[src/rtl/zsequencer_pkg.sv]
// Shared definitions for the zephyr byte sequencer: opcode and FSM state encodings
// plus the instruction-byte decoder.
package zsequencer_pkg;

  typedef enum logic [1:0] {
    OpLdi = 2'b00,
    OpMov = 2'b01,
    OpAdd = 2'b10,
    OpOut = 2'b11
  } op_e;

  typedef enum logic [2:0] {
    StFetch = 3'd0,
    StImm   = 3'd1,
    StReadD = 3'd2,
    StReadS = 3'd3,
    StWrite = 3'd4,
    StEmit  = 3'd5
  } state_e;

  typedef struct packed {
    op_e        op;
    logic [1:0] rd;
    logic [1:0] rs;
  } instr_t;

  // Bits [1:0] of an instruction byte carry no meaning.
  function automatic instr_t decode(logic [7:0] b);
    instr_t d;
    d.op = op_e'(b[7:6]);
    d.rd = b[5:4];
    d.rs = b[3:2];
    return d;
  endfunction

endpackage

[src/rtl/zsequencer_zalu.sv]
// 8-bit adder used by the sequencer's ADD instruction.
module zalu (
  input  logic [7:0] A,
  input  logic [7:0] B,
  output logic [7:0] SUM,
  output logic       COUT
);

  assign {COUT, SUM} = {1'b0, A} + {1'b0, B};

endmodule

[src/rtl/zsequencer.sv]
// Byte-stream instruction sequencer driving an external 4 x 8-bit register file
// (LDI / MOV / ADD / OUT), with valid/ready handshakes on both streams.
module zsequencer
  import zsequencer_pkg::*;
(
  input  logic       CLK,
  input  logic       RST_N,
  input  logic [7:0] INSTR,
  input  logic       INSTR_VALID,
  output logic       INSTR_READY,
  output logic [7:0] RF_IN,
  output logic       RF_OPCODE,
  output logic [1:0] RF_REG_SEL,
  input  logic [7:0] RF_OUT,
  output logic [7:0] RESULT,
  output logic       RESULT_VALID,
  input  logic       RESULT_READY,
  output logic       CARRY,
  output logic       BUSY
);

  state_e     state_q, state_d;
  instr_t     instr_q, instr_d;
  logic [7:0] a_q, a_d;
  logic [7:0] rf_in_q, rf_in_d;
  logic [1:0] sel_q, sel_d;
  logic [7:0] result_q, result_d;
  logic       carry_q, carry_d;

  logic [7:0] sum;
  logic       cout;
  instr_t     dec;
  logic       unused_instr_lsbs;

  assign dec               = decode(INSTR);
  assign unused_instr_lsbs = ^INSTR[1:0];

  zalu u_zalu (
    .A    (a_q),
    .B    (RF_OUT),
    .SUM  (sum),
    .COUT (cout)
  );

  // RF_REG_SEL is registered, so each transition preloads the select the next state needs.
  always_comb begin
    state_d      = state_q;
    instr_d      = instr_q;
    a_d          = a_q;
    rf_in_d      = rf_in_q;
    sel_d        = sel_q;
    result_d     = result_q;
    carry_d      = carry_q;
    INSTR_READY  = 1'b0;
    RF_OPCODE    = 1'b0;
    RESULT_VALID = 1'b0;

    unique case (state_q)
      StFetch: begin
        INSTR_READY = 1'b1;
        if (INSTR_VALID) begin
          instr_d = dec;
          unique case (dec.op)
            OpLdi: begin
              sel_d   = dec.rd;
              state_d = StImm;
            end
            OpAdd: begin
              sel_d   = dec.rd;
              state_d = StReadD;
            end
            OpMov, OpOut: begin
              sel_d   = dec.rs;
              state_d = StReadS;
            end
            default: state_d = StFetch;
          endcase
        end
      end
      StImm: begin
        INSTR_READY = 1'b1;
        if (INSTR_VALID) begin
          rf_in_d = INSTR;
          state_d = StWrite;
        end
      end
      StReadD: begin
        a_d     = RF_OUT;
        sel_d   = instr_q.rs;
        state_d = StReadS;
      end
      StReadS: begin
        unique case (instr_q.op)
          OpMov: begin
            rf_in_d = RF_OUT;
            sel_d   = instr_q.rd;
            state_d = StWrite;
          end
          OpAdd: begin
            rf_in_d = sum;
            carry_d = cout;
            sel_d   = instr_q.rd;
            state_d = StWrite;
          end
          OpOut: begin
            result_d = RF_OUT;
            state_d  = StEmit;
          end
          default: state_d = StFetch;
        endcase
      end
      StWrite: begin
        RF_OPCODE = 1'b1;
        state_d   = StFetch;
      end
      StEmit: begin
        RESULT_VALID = 1'b1;
        if (RESULT_READY) begin
          state_d = StFetch;
        end
      end
      default: state_d = StFetch;
    endcase
  end

  always_ff @(posedge CLK or negedge RST_N) begin
    if (!RST_N) begin
      state_q  <= StFetch;
      instr_q  <= '0;
      a_q      <= '0;
      rf_in_q  <= '0;
      sel_q    <= '0;
      result_q <= '0;
      carry_q  <= 1'b0;
    end else begin
      state_q  <= state_d;
      instr_q  <= instr_d;
      a_q      <= a_d;
      rf_in_q  <= rf_in_d;
      sel_q    <= sel_d;
      result_q <= result_d;
      carry_q  <= carry_d;
    end
  end

  assign RF_IN      = rf_in_q;
  assign RF_REG_SEL = sel_q;
  assign RESULT     = result_q;
  assign CARRY      = carry_q;
  assign BUSY       = (state_q != StFetch);

endmodule

[config.mk]
export PLATFORM = asap7
export DESIGN_NAME = zsequencer
export DESIGN_NICKNAME = d
export VERILOG_FILES = /design/src/rtl/zsequencer_pkg.sv /design/src/rtl/zsequencer_zalu.sv /design/src/rtl/zsequencer.sv
export SDC_FILE = /design/constraint.sdc
export NUM_CORES = 1
export LEC_CHECK = 0
export BUFFER_PORTS_ARGS = -buffer_cell BUFx2_ASAP7_75t_R
export CAP_MARGIN = 10
export CORE_ASPECT_RATIO = 0.75
export CORE_UTILIZATION = 29
export CORNER = BC
export CTS_CLUSTER_DIAMETER = 50
export DETAILED_ROUTE_END_ITERATION = 8
export GPL_TIMING_DRIVEN = 0
export PLACE_DENSITY = 0.61
export SYNTH_ARGS = -nofsm -noshare
export SYNTH_HDL_FRONTEND = slang
export SYNTH_SLANG_ARGS = --single-unit
[constraint.sdc]
# times in ps, capacitances in fF
create_clock -name CLK -period 210 [get_ports CLK]
set_input_delay 42 -clock CLK [delete_from_list [all_inputs] [get_ports CLK]]
set_output_delay 42 -clock CLK [all_outputs]
set_load 5 [all_outputs]
==> results.toml, run 1 <==
[finish]
seqCellArea_sq_um = 13.65
drive_gt1_share_pct = 38.58
final_nets = 401
diodes = 0
fillers = 658
area_growth_pct = 22.52
multi_input_comb_area_sq_um = 20.44
final_cell_area_sq_um = 45.77

[critical_path]
cp_max_fo = 2
worst-setup-path-type = "reg -> reg"
rrSetupSlack_ps = -8
critPathMaxStageDelay_ps = 48
worst_path_max_delay_cell = "DFFASRHQNx1"
path_cells = "INVx2 -> AND2x4 -> FAx1 -> BUFx3 -> XOR2x2 -> AND3x1 -> XNOR2x2 -> OA211x2 -> AO21x1"
cp_top_family = "XOR/XNOR gates"
critPathArrivalTime_ps = 257
required_ps = 249
start_kind = "flip-flop"
critPathBufInv = 2
end_kind = "flip-flop"

[yosys]
syn_inst = 289
syn_area_per_cell_sq_um = 0.1293
synth-seq-area-share_pct = 36.53
yosys.area_share.simple_pct = 23.15
synthTopCellsByArea = "DFFASRHQNx1, AO21x1, NOR2x1"
synth_area_sq_um = 37.35
yosysMostFrequentCell = "INVx1"
yosysUniqueCellTypes = 41
synth_ff_type = "DFFASRHQNx1"
synth_top_area_share_pct = 36.53
synth_xor_area_share_pct = 4.372
yosysWarnings = 1
synth.top_cells.by_count = "INVx1, DFFASRHQNx1, AO21x1"
synth_comb_area_leader = "compound AO/OA/AOI/OAI gates"
async_reset_ff_share_pct = 100.0
yosysTopAreaCell = "DFFASRHQNx1"
synth-seq-cells = 36
synth_fa_ha_area_share_pct = 1.952
synth-compound-area-share_pct = 25.10

[floorplan]
pin_count = 43
initial_utilization_pct = 29.41
rows = 36
dieArea_sq_um = 178.7
fp.dieH_um = 11.83
fp.coreArea_sq_um = 127.0
die_x_um = 15.11

[routing]
wl_per_cell_um = 1.823
post-route-drc-count = 0
num_vias = 2928
viasPerCell = 6.464
drtPass1Iterations = 3
final_antenna_net_count = 0
first_iter_violations = 48
wl_um = 826

[global_routing]
grt_max_degree = 37
gr-total-overflow = 0
m2_usage_pct = 13.64
grt.total_usage_pct = 5.718
top_usage_layer = "M2"
grtUsagem3_pct = 10.84
first_global_vias = 2741
gr-usage-m4_pct = 1.770
grt_pass1_wl_mm = 1.312

[pwr]
irDropWorstVdd_mv = 7.109
power.total_uw = 2041
leakagePower_uw = 0.02424
power_density_nw_per_um2 = 44600

[sta]
setup_ws_ps = -7.741
finalSetupViolations = 3
fin_setup_tns_ps = -10.35
post-route-period-util_pct = 103.7
relSlewSlack_pct = 59.79
rsz0062_at_grt = "yes"
max_freq_ghz = 4.593
finClkSkew_ps = 2.822
drv_slew = 0
worst-slew-pin-transition_ps = 128.7
period_needed_ps = 217.7
hold_viol = 0

[placed_design]
hpwl_um = 631.3
routabilityCongestion = 0.5841
numPortBuffers = 40
place_area_sq_um = 43.90
pre_cts_ws_ps = -27.51

[clock_tree]
clk_latency_ps = 43
clk_pin_slew_ps = 19
cts.sinks = 36
cts-root-buf = "BUFx4"
clockBufferDepth = 2
cts_tree = "done"
cts_buffers = 5
hold_buffers = 0
cts_max_level = 2

[status]
status = "finished with violations"
violations = "setup timing"

[hold_path]
min_path_type = "in -> reg"

[job]
maxCapViolCount = 0
==> logic make-up (layout without fill, tap and decap cells) <==
family	after synthesis	count (layout)
buf+inv	59	116
simple gates	97	97
flops	36	36
xor+xnor	10	10
fa+ha+maj	5	5
other cells	1	36
compound gates	81	81
==> metrics by stage <==
stage | instances | util [%] | hold WS, ps
final | 453 | 36.03 | 13.60
after global routing | 453 | 36.03 | 12.55
after CTS | 448 | 35.63 | 12.97
after detailed placement | 436 | 34.56 | 48.10
after global placement | 436 | 34.56 | 47.93
after floorplan | 324 | - | 25.10
==> worst paths after layout <==
path                               start       endpoint  cells past startpoint
max in group asynchronous          RST_N         a_q[4]                      1
worst max-delay path              a_q[0]       RF_IN[2]                      9
worst min-delay path            INSTR[2]     instr_q[0]                      2
worst max register to register    a_q[0]       RF_IN[2]                      9
worst min register to register  RF_IN[2]       RF_IN[2]                      2
min in group asynchronous          RST_N  RF_REG_SEL[0]                      1
==> layout by cell type (no fill, tap or decap), drive strengths merged, types with 2 or more instances in the layout <==
master / n
AND4: 4
OA31: 2
NAND2: 22
AOI22: 2
AND2: 14
TIEHI: 36
OAI21: 2
AND3: 15
OA22: 2
BUF: 70
INV: 46
OR4: 2
NOR2: 23
XOR2: 4
OA21: 16
AO21: 30
OR3: 13
DFFASRHQN: 36
OR2: 2
OA211: 16
XNOR2: 6
MAJ: 4
AOI211: 3
==> flip-flops by register name (all words and copies together), names as in the netlist <==
register,count
RESULT,8
RF_IN,8
a_q,8
instr_q,6
state_q,3
RF_REG_SEL,2
CARRY,1
==> worst register-to-register path, stage delays in order, from the launching register on <==
cell and delay (ps):
DFFASRHQNx1 48, INVx2 9, AND2x4 15, FAx1 18, BUFx3 19, XOR2x2 23
AND3x1 19, XNOR2x2 26, OA211x2 22, AO21x1 16
==> repair_timing <==
item,4_1_cts,5_1_grt
setup endpoints to repair,5,9
resized for setup,4,2
setup buffers,4,5
pin swaps,7,5
hold endpoints to repair,0,0
==> routing by layer <==
metal | vias up | wire length [um]
M5 | 0 | 34
M4 | 40 | 74
M1 | 1115 | -
M6 | 0 | 0
M7 | - | 0
M3 | 181 | 370
M2 | 1592 | 347
==> report_power, final <==
group / switching (uW) / internal [uW] / total, uW
Clock: 96.8 / 94.6 / 191
Combinational: 696 / 624 / 1320
Sequential: 91.6 / 438 / 530
==> layout make-up <==
class	instances	area share, %
Tie cell	36	3.441
Sequential cell	36	29.82
Timing Repair Buffer	49	8.092
Tap cell	72	4.587
Multi-Input combinational cell	193	44.66
Buffer	15	3.090
Clock inverter	2	0.3504
Inverter	44	4.333
Clock buffer	6	1.625
Power figures use the tool's default switching activity.
==> run 2, diff against run 1 <==
Settings changed: ABC_AREA from default to 1.
==> run 2 against run 1 <==
  * The run now ends clean
  * Critical path type is now reg -> out
  * Flip-flop and latch count stayed put
  * Core utilization is 0.78 points higher
  * Cell count is 4.4% lower
  * Routed wire length is 12% lower
  * First-iteration DRC count stayed put
  * Register-to-register slack better by 12 ps
  * Die area is 6.0% lower
  * Setup slack better by 12 ps
  * Maximum frequency is 5.7% higher
==> results.toml, run 2 <==
[status]
status = "complete, no violations"

[hold_path]
min_path_cells = 2
min_from = "INSTR[3]"
min_path_type = "in -> reg"
whs_endpoint = "instr_q[1]"

[finish]
final_nets = 385
area_growth_pct = 22.47
seqCellArea_sq_um = 13.65
layout_common_cells = "INVx1, BUFx2, NOR2x1, DFFASRHQNx1, TIEHIx1"
diodes = 0
final_common_cell = "INVx1"
post-route-util_pct = 36.81
fillers = 629
drive_gt1_share_pct = 26.85
multi_input_comb_area_sq_um = 17.93

[floorplan]
fp.coreArea_sq_um = 115.5
fp.dieH_um = 11.48
initial_utilization_pct = 30.06
rows = 34
dieArea_sq_um = 167.9
pin_count = 43
die_x_um = 14.63

[pwr]
leakagePower_uw = 0.02108
intPower_uw = 1002
clkPwrFrac_pct = 9.9
power.net_switching_uw = 801.0
seqPwrFrac_pct = 29.3
irDropWorstVdd_mv = 5.722
power.share.switching_pct = 44.42
power.total_uw = 1803
pwr-share-comb_pct = 60.9
power_density_nw_per_um2 = 42410

[global_routing]
grt_max_degree = 37
grt_pass1_wl_mm = 1.197
grt.total_usage_pct = 5.520
first_global_vias = 2440
gr-total-overflow = 0

[clock_tree]
cts_buffers = 5
cts.sinks = 36
clk_pin_slew_ps = 17
cts_tree = "done"
clockBufferDepth = 2
cts-root-buf = "BUFx4"
cts_max_level = 2
clk_latency_ps = 41

[placed_design]
hpwl_um = 579.6
routabilityCongestion = 0.5386
numPortBuffers = 42
pre_cts_ws_ps = -0.4746

[critical_path]
required_ps = 168
start_kind = "flip-flop"
end_kind = "primary output"
r2r-end = "RF_IN[6]"
cp_max_fo = 7
critPathArrivalTime_ps = 164
reg2reg_depth = 11
rrSetupSlack_ps = 5
r2r_start = "a_q[0]"
worst-setup-path-type = "reg -> out"

[routing]
wl_per_cell_um = 1.677
num_vias = 2546
viasPerCell = 5.880
first_iter_violations = 48
post-route-drc-count = 0
final_antenna_net_count = 0
drtPass1Iterations = 4
wl_um = 726

[sta]
finalSetupViolations = 0
setup_ws_ps = 4.089
hold_slack_ps = 15.42
post-route-period-util_pct = 98.05
relSlewSlack_pct = 60.09
worst-slew-pin-transition_ps = 127.7
period_needed_ps = 205.9
finClkSkew_ps = 2.627
rsz0062_at_grt = "yes"
hold_viol = 0
drv_slew = 0
max_freq_ghz = 4.856

[yosys]
async_reset_ff_share_pct = 100.0
synth-seq-cells = 36
synth_ff_type = "DFFASRHQNx1"
synth_area_sq_um = 34.72
synth_top_area_share_pct = 39.31
yosysMostFrequentCell = "INVx1"
synthTopCellsByArea = "DFFASRHQNx1, NOR2x1, AO21x1"
syn_area_per_cell_sq_um = 0.1258
syn_inst = 276
synth.top_cells.by_count = "INVx1, NOR2x1, DFFASRHQNx1"
yosysTopAreaCell = "DFFASRHQNx1"
yosysUniqueCellTypes = 28
yosysWarnings = 1
synth-seq-area-share_pct = 39.31

[job]
maxCapViolCount = 0
-- run 2: cell types whose count changed after synthesis, moves of 6 or more --
cell / delta
NOR2x1: +17
OA211x2: -14
INVx1: +13
OR3x1: -12
OAI21x1: +11
AOI21x1: +10
AND2x2: -8
AO21x1: +6
XOR2x2: +6
-- run 2: power groups by stage --
stage | registers, uW | clock network (uW) | logic (uW)
after CTS | 528 | 181 | 1090
after detailed placement | 539 | 0 | 1080
after global placement | 538 | 0 | 1070
after global routing | 536 | 188 | 1150
final | 528 | 178 | 1100
after floorplan | 529 | 0 | 899
-- run 2: logic make-up after synthesis --
logic type	Yosys count	synth area share, %
adders and majority gates	1	0.5880
DFF	36	39.31
xor gates and xnor gates	11	5.082
buffers and inverters	62	8.946
and+or+nand+nor	84	21.76
other	1	0.1260
AOI/OAI and AO/OA	81	24.19
-- run 2: metal layers --
metal | vias to the layer above | routed length (um) | global-route usage [%]
M1 | 1009 | - | -
M2 | 1407 | 336 | 14.08
M3 | 104 | 316 | 9.776
M4 | 26 | 50 | 2.169
M5 | 0 | 22 | 1.171
M6 | 0 | 0 | 0
M7 | - | 0 | 0
-- run 2: what timing repair did --
action	CTS	global route
resized for setup	1	2
pin swaps	0	5
hold buffers	0	0
setup buffers	2	2
setup endpoints to repair	2	3
-- run 2: layout make-up --
class | instances | share of cell area (%)
Tie cell | 36 | 3.704
Timing Repair Buffer | 46 | 8.025
Clock buffer | 8 | 1.955
Inverter | 56 | 5.933
Multi-Input combinational cell | 177 | 42.18
Tap cell | 68 | 4.664
Sequential cell | 36 | 32.10
Buffer | 6 | 1.440
-- run 2: worst max-delay path, cell delays in order, from the launching register on --
cell and delay, ps:
DFFASRHQNx1 40, BUFx3 21, INVx2 11, AND3x1 25, BUFx2 23
-- run 2: worst max-delay path by stage --
stage / end / slack, ps / startpoint / cells past startpoint
global placement: RF_IN[6] / -0.4 / RF_OUT[0] / 11
global route: RF_IN[6] / -4 / a_q[0] / 11
CTS: RESULT_VALID / 0.5 / state_q[0] / 4
floorplan: RF_IN[6] / 16 / a_q[0] / 11
detailed placement: RF_IN[6] / -0.5 / RF_OUT[0] / 11
finish: RESULT_VALID / 4 / state_q[0] / 4
-- run 2: per-stage QoR --
stage	area, sq um	cells	setup TNS, ps
final	42.52	433	0
after global routing	42.52	433	-4.722
after CTS	42.31	431	0
after detailed placement	41.29	421	-0.4746
after global placement	41.29	421	-0.4185
after floorplan	36.25	311	0
==> run 3, diff against run 2 <==
Settings changed: CORE_UTILIZATION 29 to 45, PLACE_DENSITY 0.61 to 0.81, RECOVER_POWER from default to 100.
==> run 3 against run 2 <==
  * Sequential power hardly changed
  * Setup slack better by 3.7 ps
  * Maximum frequency is 1.8% higher
  * Via count is 0.79% lower
  * Combinational power hardly changed
  * Clock power is 15% lower
  * Largest cell class unchanged
  * Design area is 1.5% lower
  * Core utilization is 20 points higher
  * Count of clock-buffer cells in the layout is 1 lower
  * Critical path type unchanged
==> results.toml, run 3 (same netlist as run 2, synthesis figures left out) <==
[finish]
area_growth_pct = 20.66
final_nets = 385
drive_gt1_share_pct = 26.85
final_common_cell = "INVx1"
layout_common_cells = "INVx1, BUFx2, NOR2x1, DFFASRHQNx1, TIEHIx1"
diodes = 0
fin_cells = 419

[sta]
drv_slew = 0
worst-slew-pin-transition_ps = 112.0
setup_ws_ps = 7.766
hold_slack_ps = 15.74
relSlewSlack_pct = 65.01
finalSetupViolations = 0
finClkSkew_ps = 3.083
hold_viol = 0
period_needed_ps = 202.2
max_freq_ghz = 4.945
post-route-period-util_pct = 96.30

[clock_tree]
clk_pin_slew_ps = 26
cts.sinks = 36
clockBufferDepth = 2
hold_buffers = 0
cts_max_level = 2
clk_latency_ps = 38
cts-root-buf = "BUFx2"
cts_tree = "done"
cts_buffers = 5

[critical_path]
worst-setup-path-type = "reg -> out"
start_kind = "flip-flop"
critPathArrivalTime_ps = 160
cp_max_fo = 5
end_kind = "primary output"
required_ps = 168

[floorplan]
fp.coreArea_sq_um = 73.61
initial_utilization_pct = 47.16
fp.dieH_um = 9.606
pin_count = 43
die_x_um = 12.14
rows = 27
dieArea_sq_um = 116.6

[routing]
wl_um = 662
num_vias = 2526
wl_m4_um = 73
post-route-drc-count = 0
first_iter_violations = 42
drt-m2-wl_um = 275
wl_per_cell_um = 1.580
drtPass1Iterations = 4
viasPerCell = 6.029
wl_m3_um = 291
final_antenna_net_count = 0

[pwr]
power_density_nw_per_um2 = 42150
leakagePower_uw = 0.02081
irDropWorstVdd_mv = 12.85

[global_routing]
gr-total-overflow = 0
first_global_vias = 2423
grt_max_degree = 37
grt_pass1_wl_mm = 1.102
grt.total_usage_pct = 7.326

[hold_path]
min_path_type = "in -> reg"

[job]
maxCapViolCount = 0

[placed_design]
numPortBuffers = 42
pre_cts_ws_ps = -0.006037
hpwl_um = 549.6
routabilityCongestion = 0.6212
placed_cells = 407

[status]
status = "complete, no violations"
[run 3: changes by cell type in the layout (fill, tap and decap cells not counted), sizes merged]
cell / previous run / this run
INV: 56 / 57
BUF: 60 / 59
[run 3: cell type report]
type | instances | area, sq um
Fill cell | 411 | 31.73
Multi-Input combinational cell | 177 | 17.93
Sequential cell | 36 | 13.65
Timing Repair Buffer | 46 | 3.412
Inverter | 56 | 2.522
Tap cell | 54 | 1.575
Tie cell | 36 | 1.575
Clock buffer | 7 | 0.6124
Buffer | 6 | 0.5249
Clock inverter | 1 | 0.08748
[run 3: routing by layer]
layer	part of all wire (%)	GRT usage (%)	up-vias
M2	42	18.16	1346
M7	0	0	-
M1	-	-	1009
M4	11	2.520	27
M5	3.3	2.112	0
M3	44	13.09	144
M6	0	0	0
[run 3: power breakdown]
| group | switching (uW) | internal, uW | leakage (uW) |
|---|---|---|---|
| logic | 626 | 463 | 0.0161 |
| clock network | 87.9 | 62.6 | 0.000478 |
| registers | 85.2 | 441 | 0.00419 |
| total | 799 | 966 | 0.0208 |
[run 3: final timing paths]
check,startpoint,end,slack (ps),cells past startpoint
max,state_q[2],RESULT_VALID,8,3
min,INSTR[3],instr_q[1],16,2
max reg2reg,a_q[0],RF_IN[6],9,11
min reg2reg,RF_REG_SEL[0],RF_REG_SEL[0],38,1
max in group asynchronous,RST_N,CARRY,167,1
min in group asynchronous,RST_N,RF_REG_SEL[1],19,1
[run 3: per-stage QoR]
step	total power (uW)	utilization (%)	instance area, sq um	TNS [ps]
2_1_floorplan	1428	-	36.25	0
3_3_place_gp	1597	55.54	40.88	0
3_5_place_dp	1612	55.54	40.88	-0.006037
4_1_cts	1770	56.74	41.77	0
5_1_grt	1830	56.90	41.89	-0.2325
6_report	1765	56.90	41.89	0
[run 3: timing repair]
action,4_1_cts,5_1_grt
gates resized for setup,1,3
setup buffers,2,2
setup endpoints to repair,2,3
pin swaps,0,2
[run 3: critical path, cell delays in order (launching register included)]
cell and delay (ps):
DFFASRHQNx1 50, INVx1 23, AND3x1 29, BUFx3 20
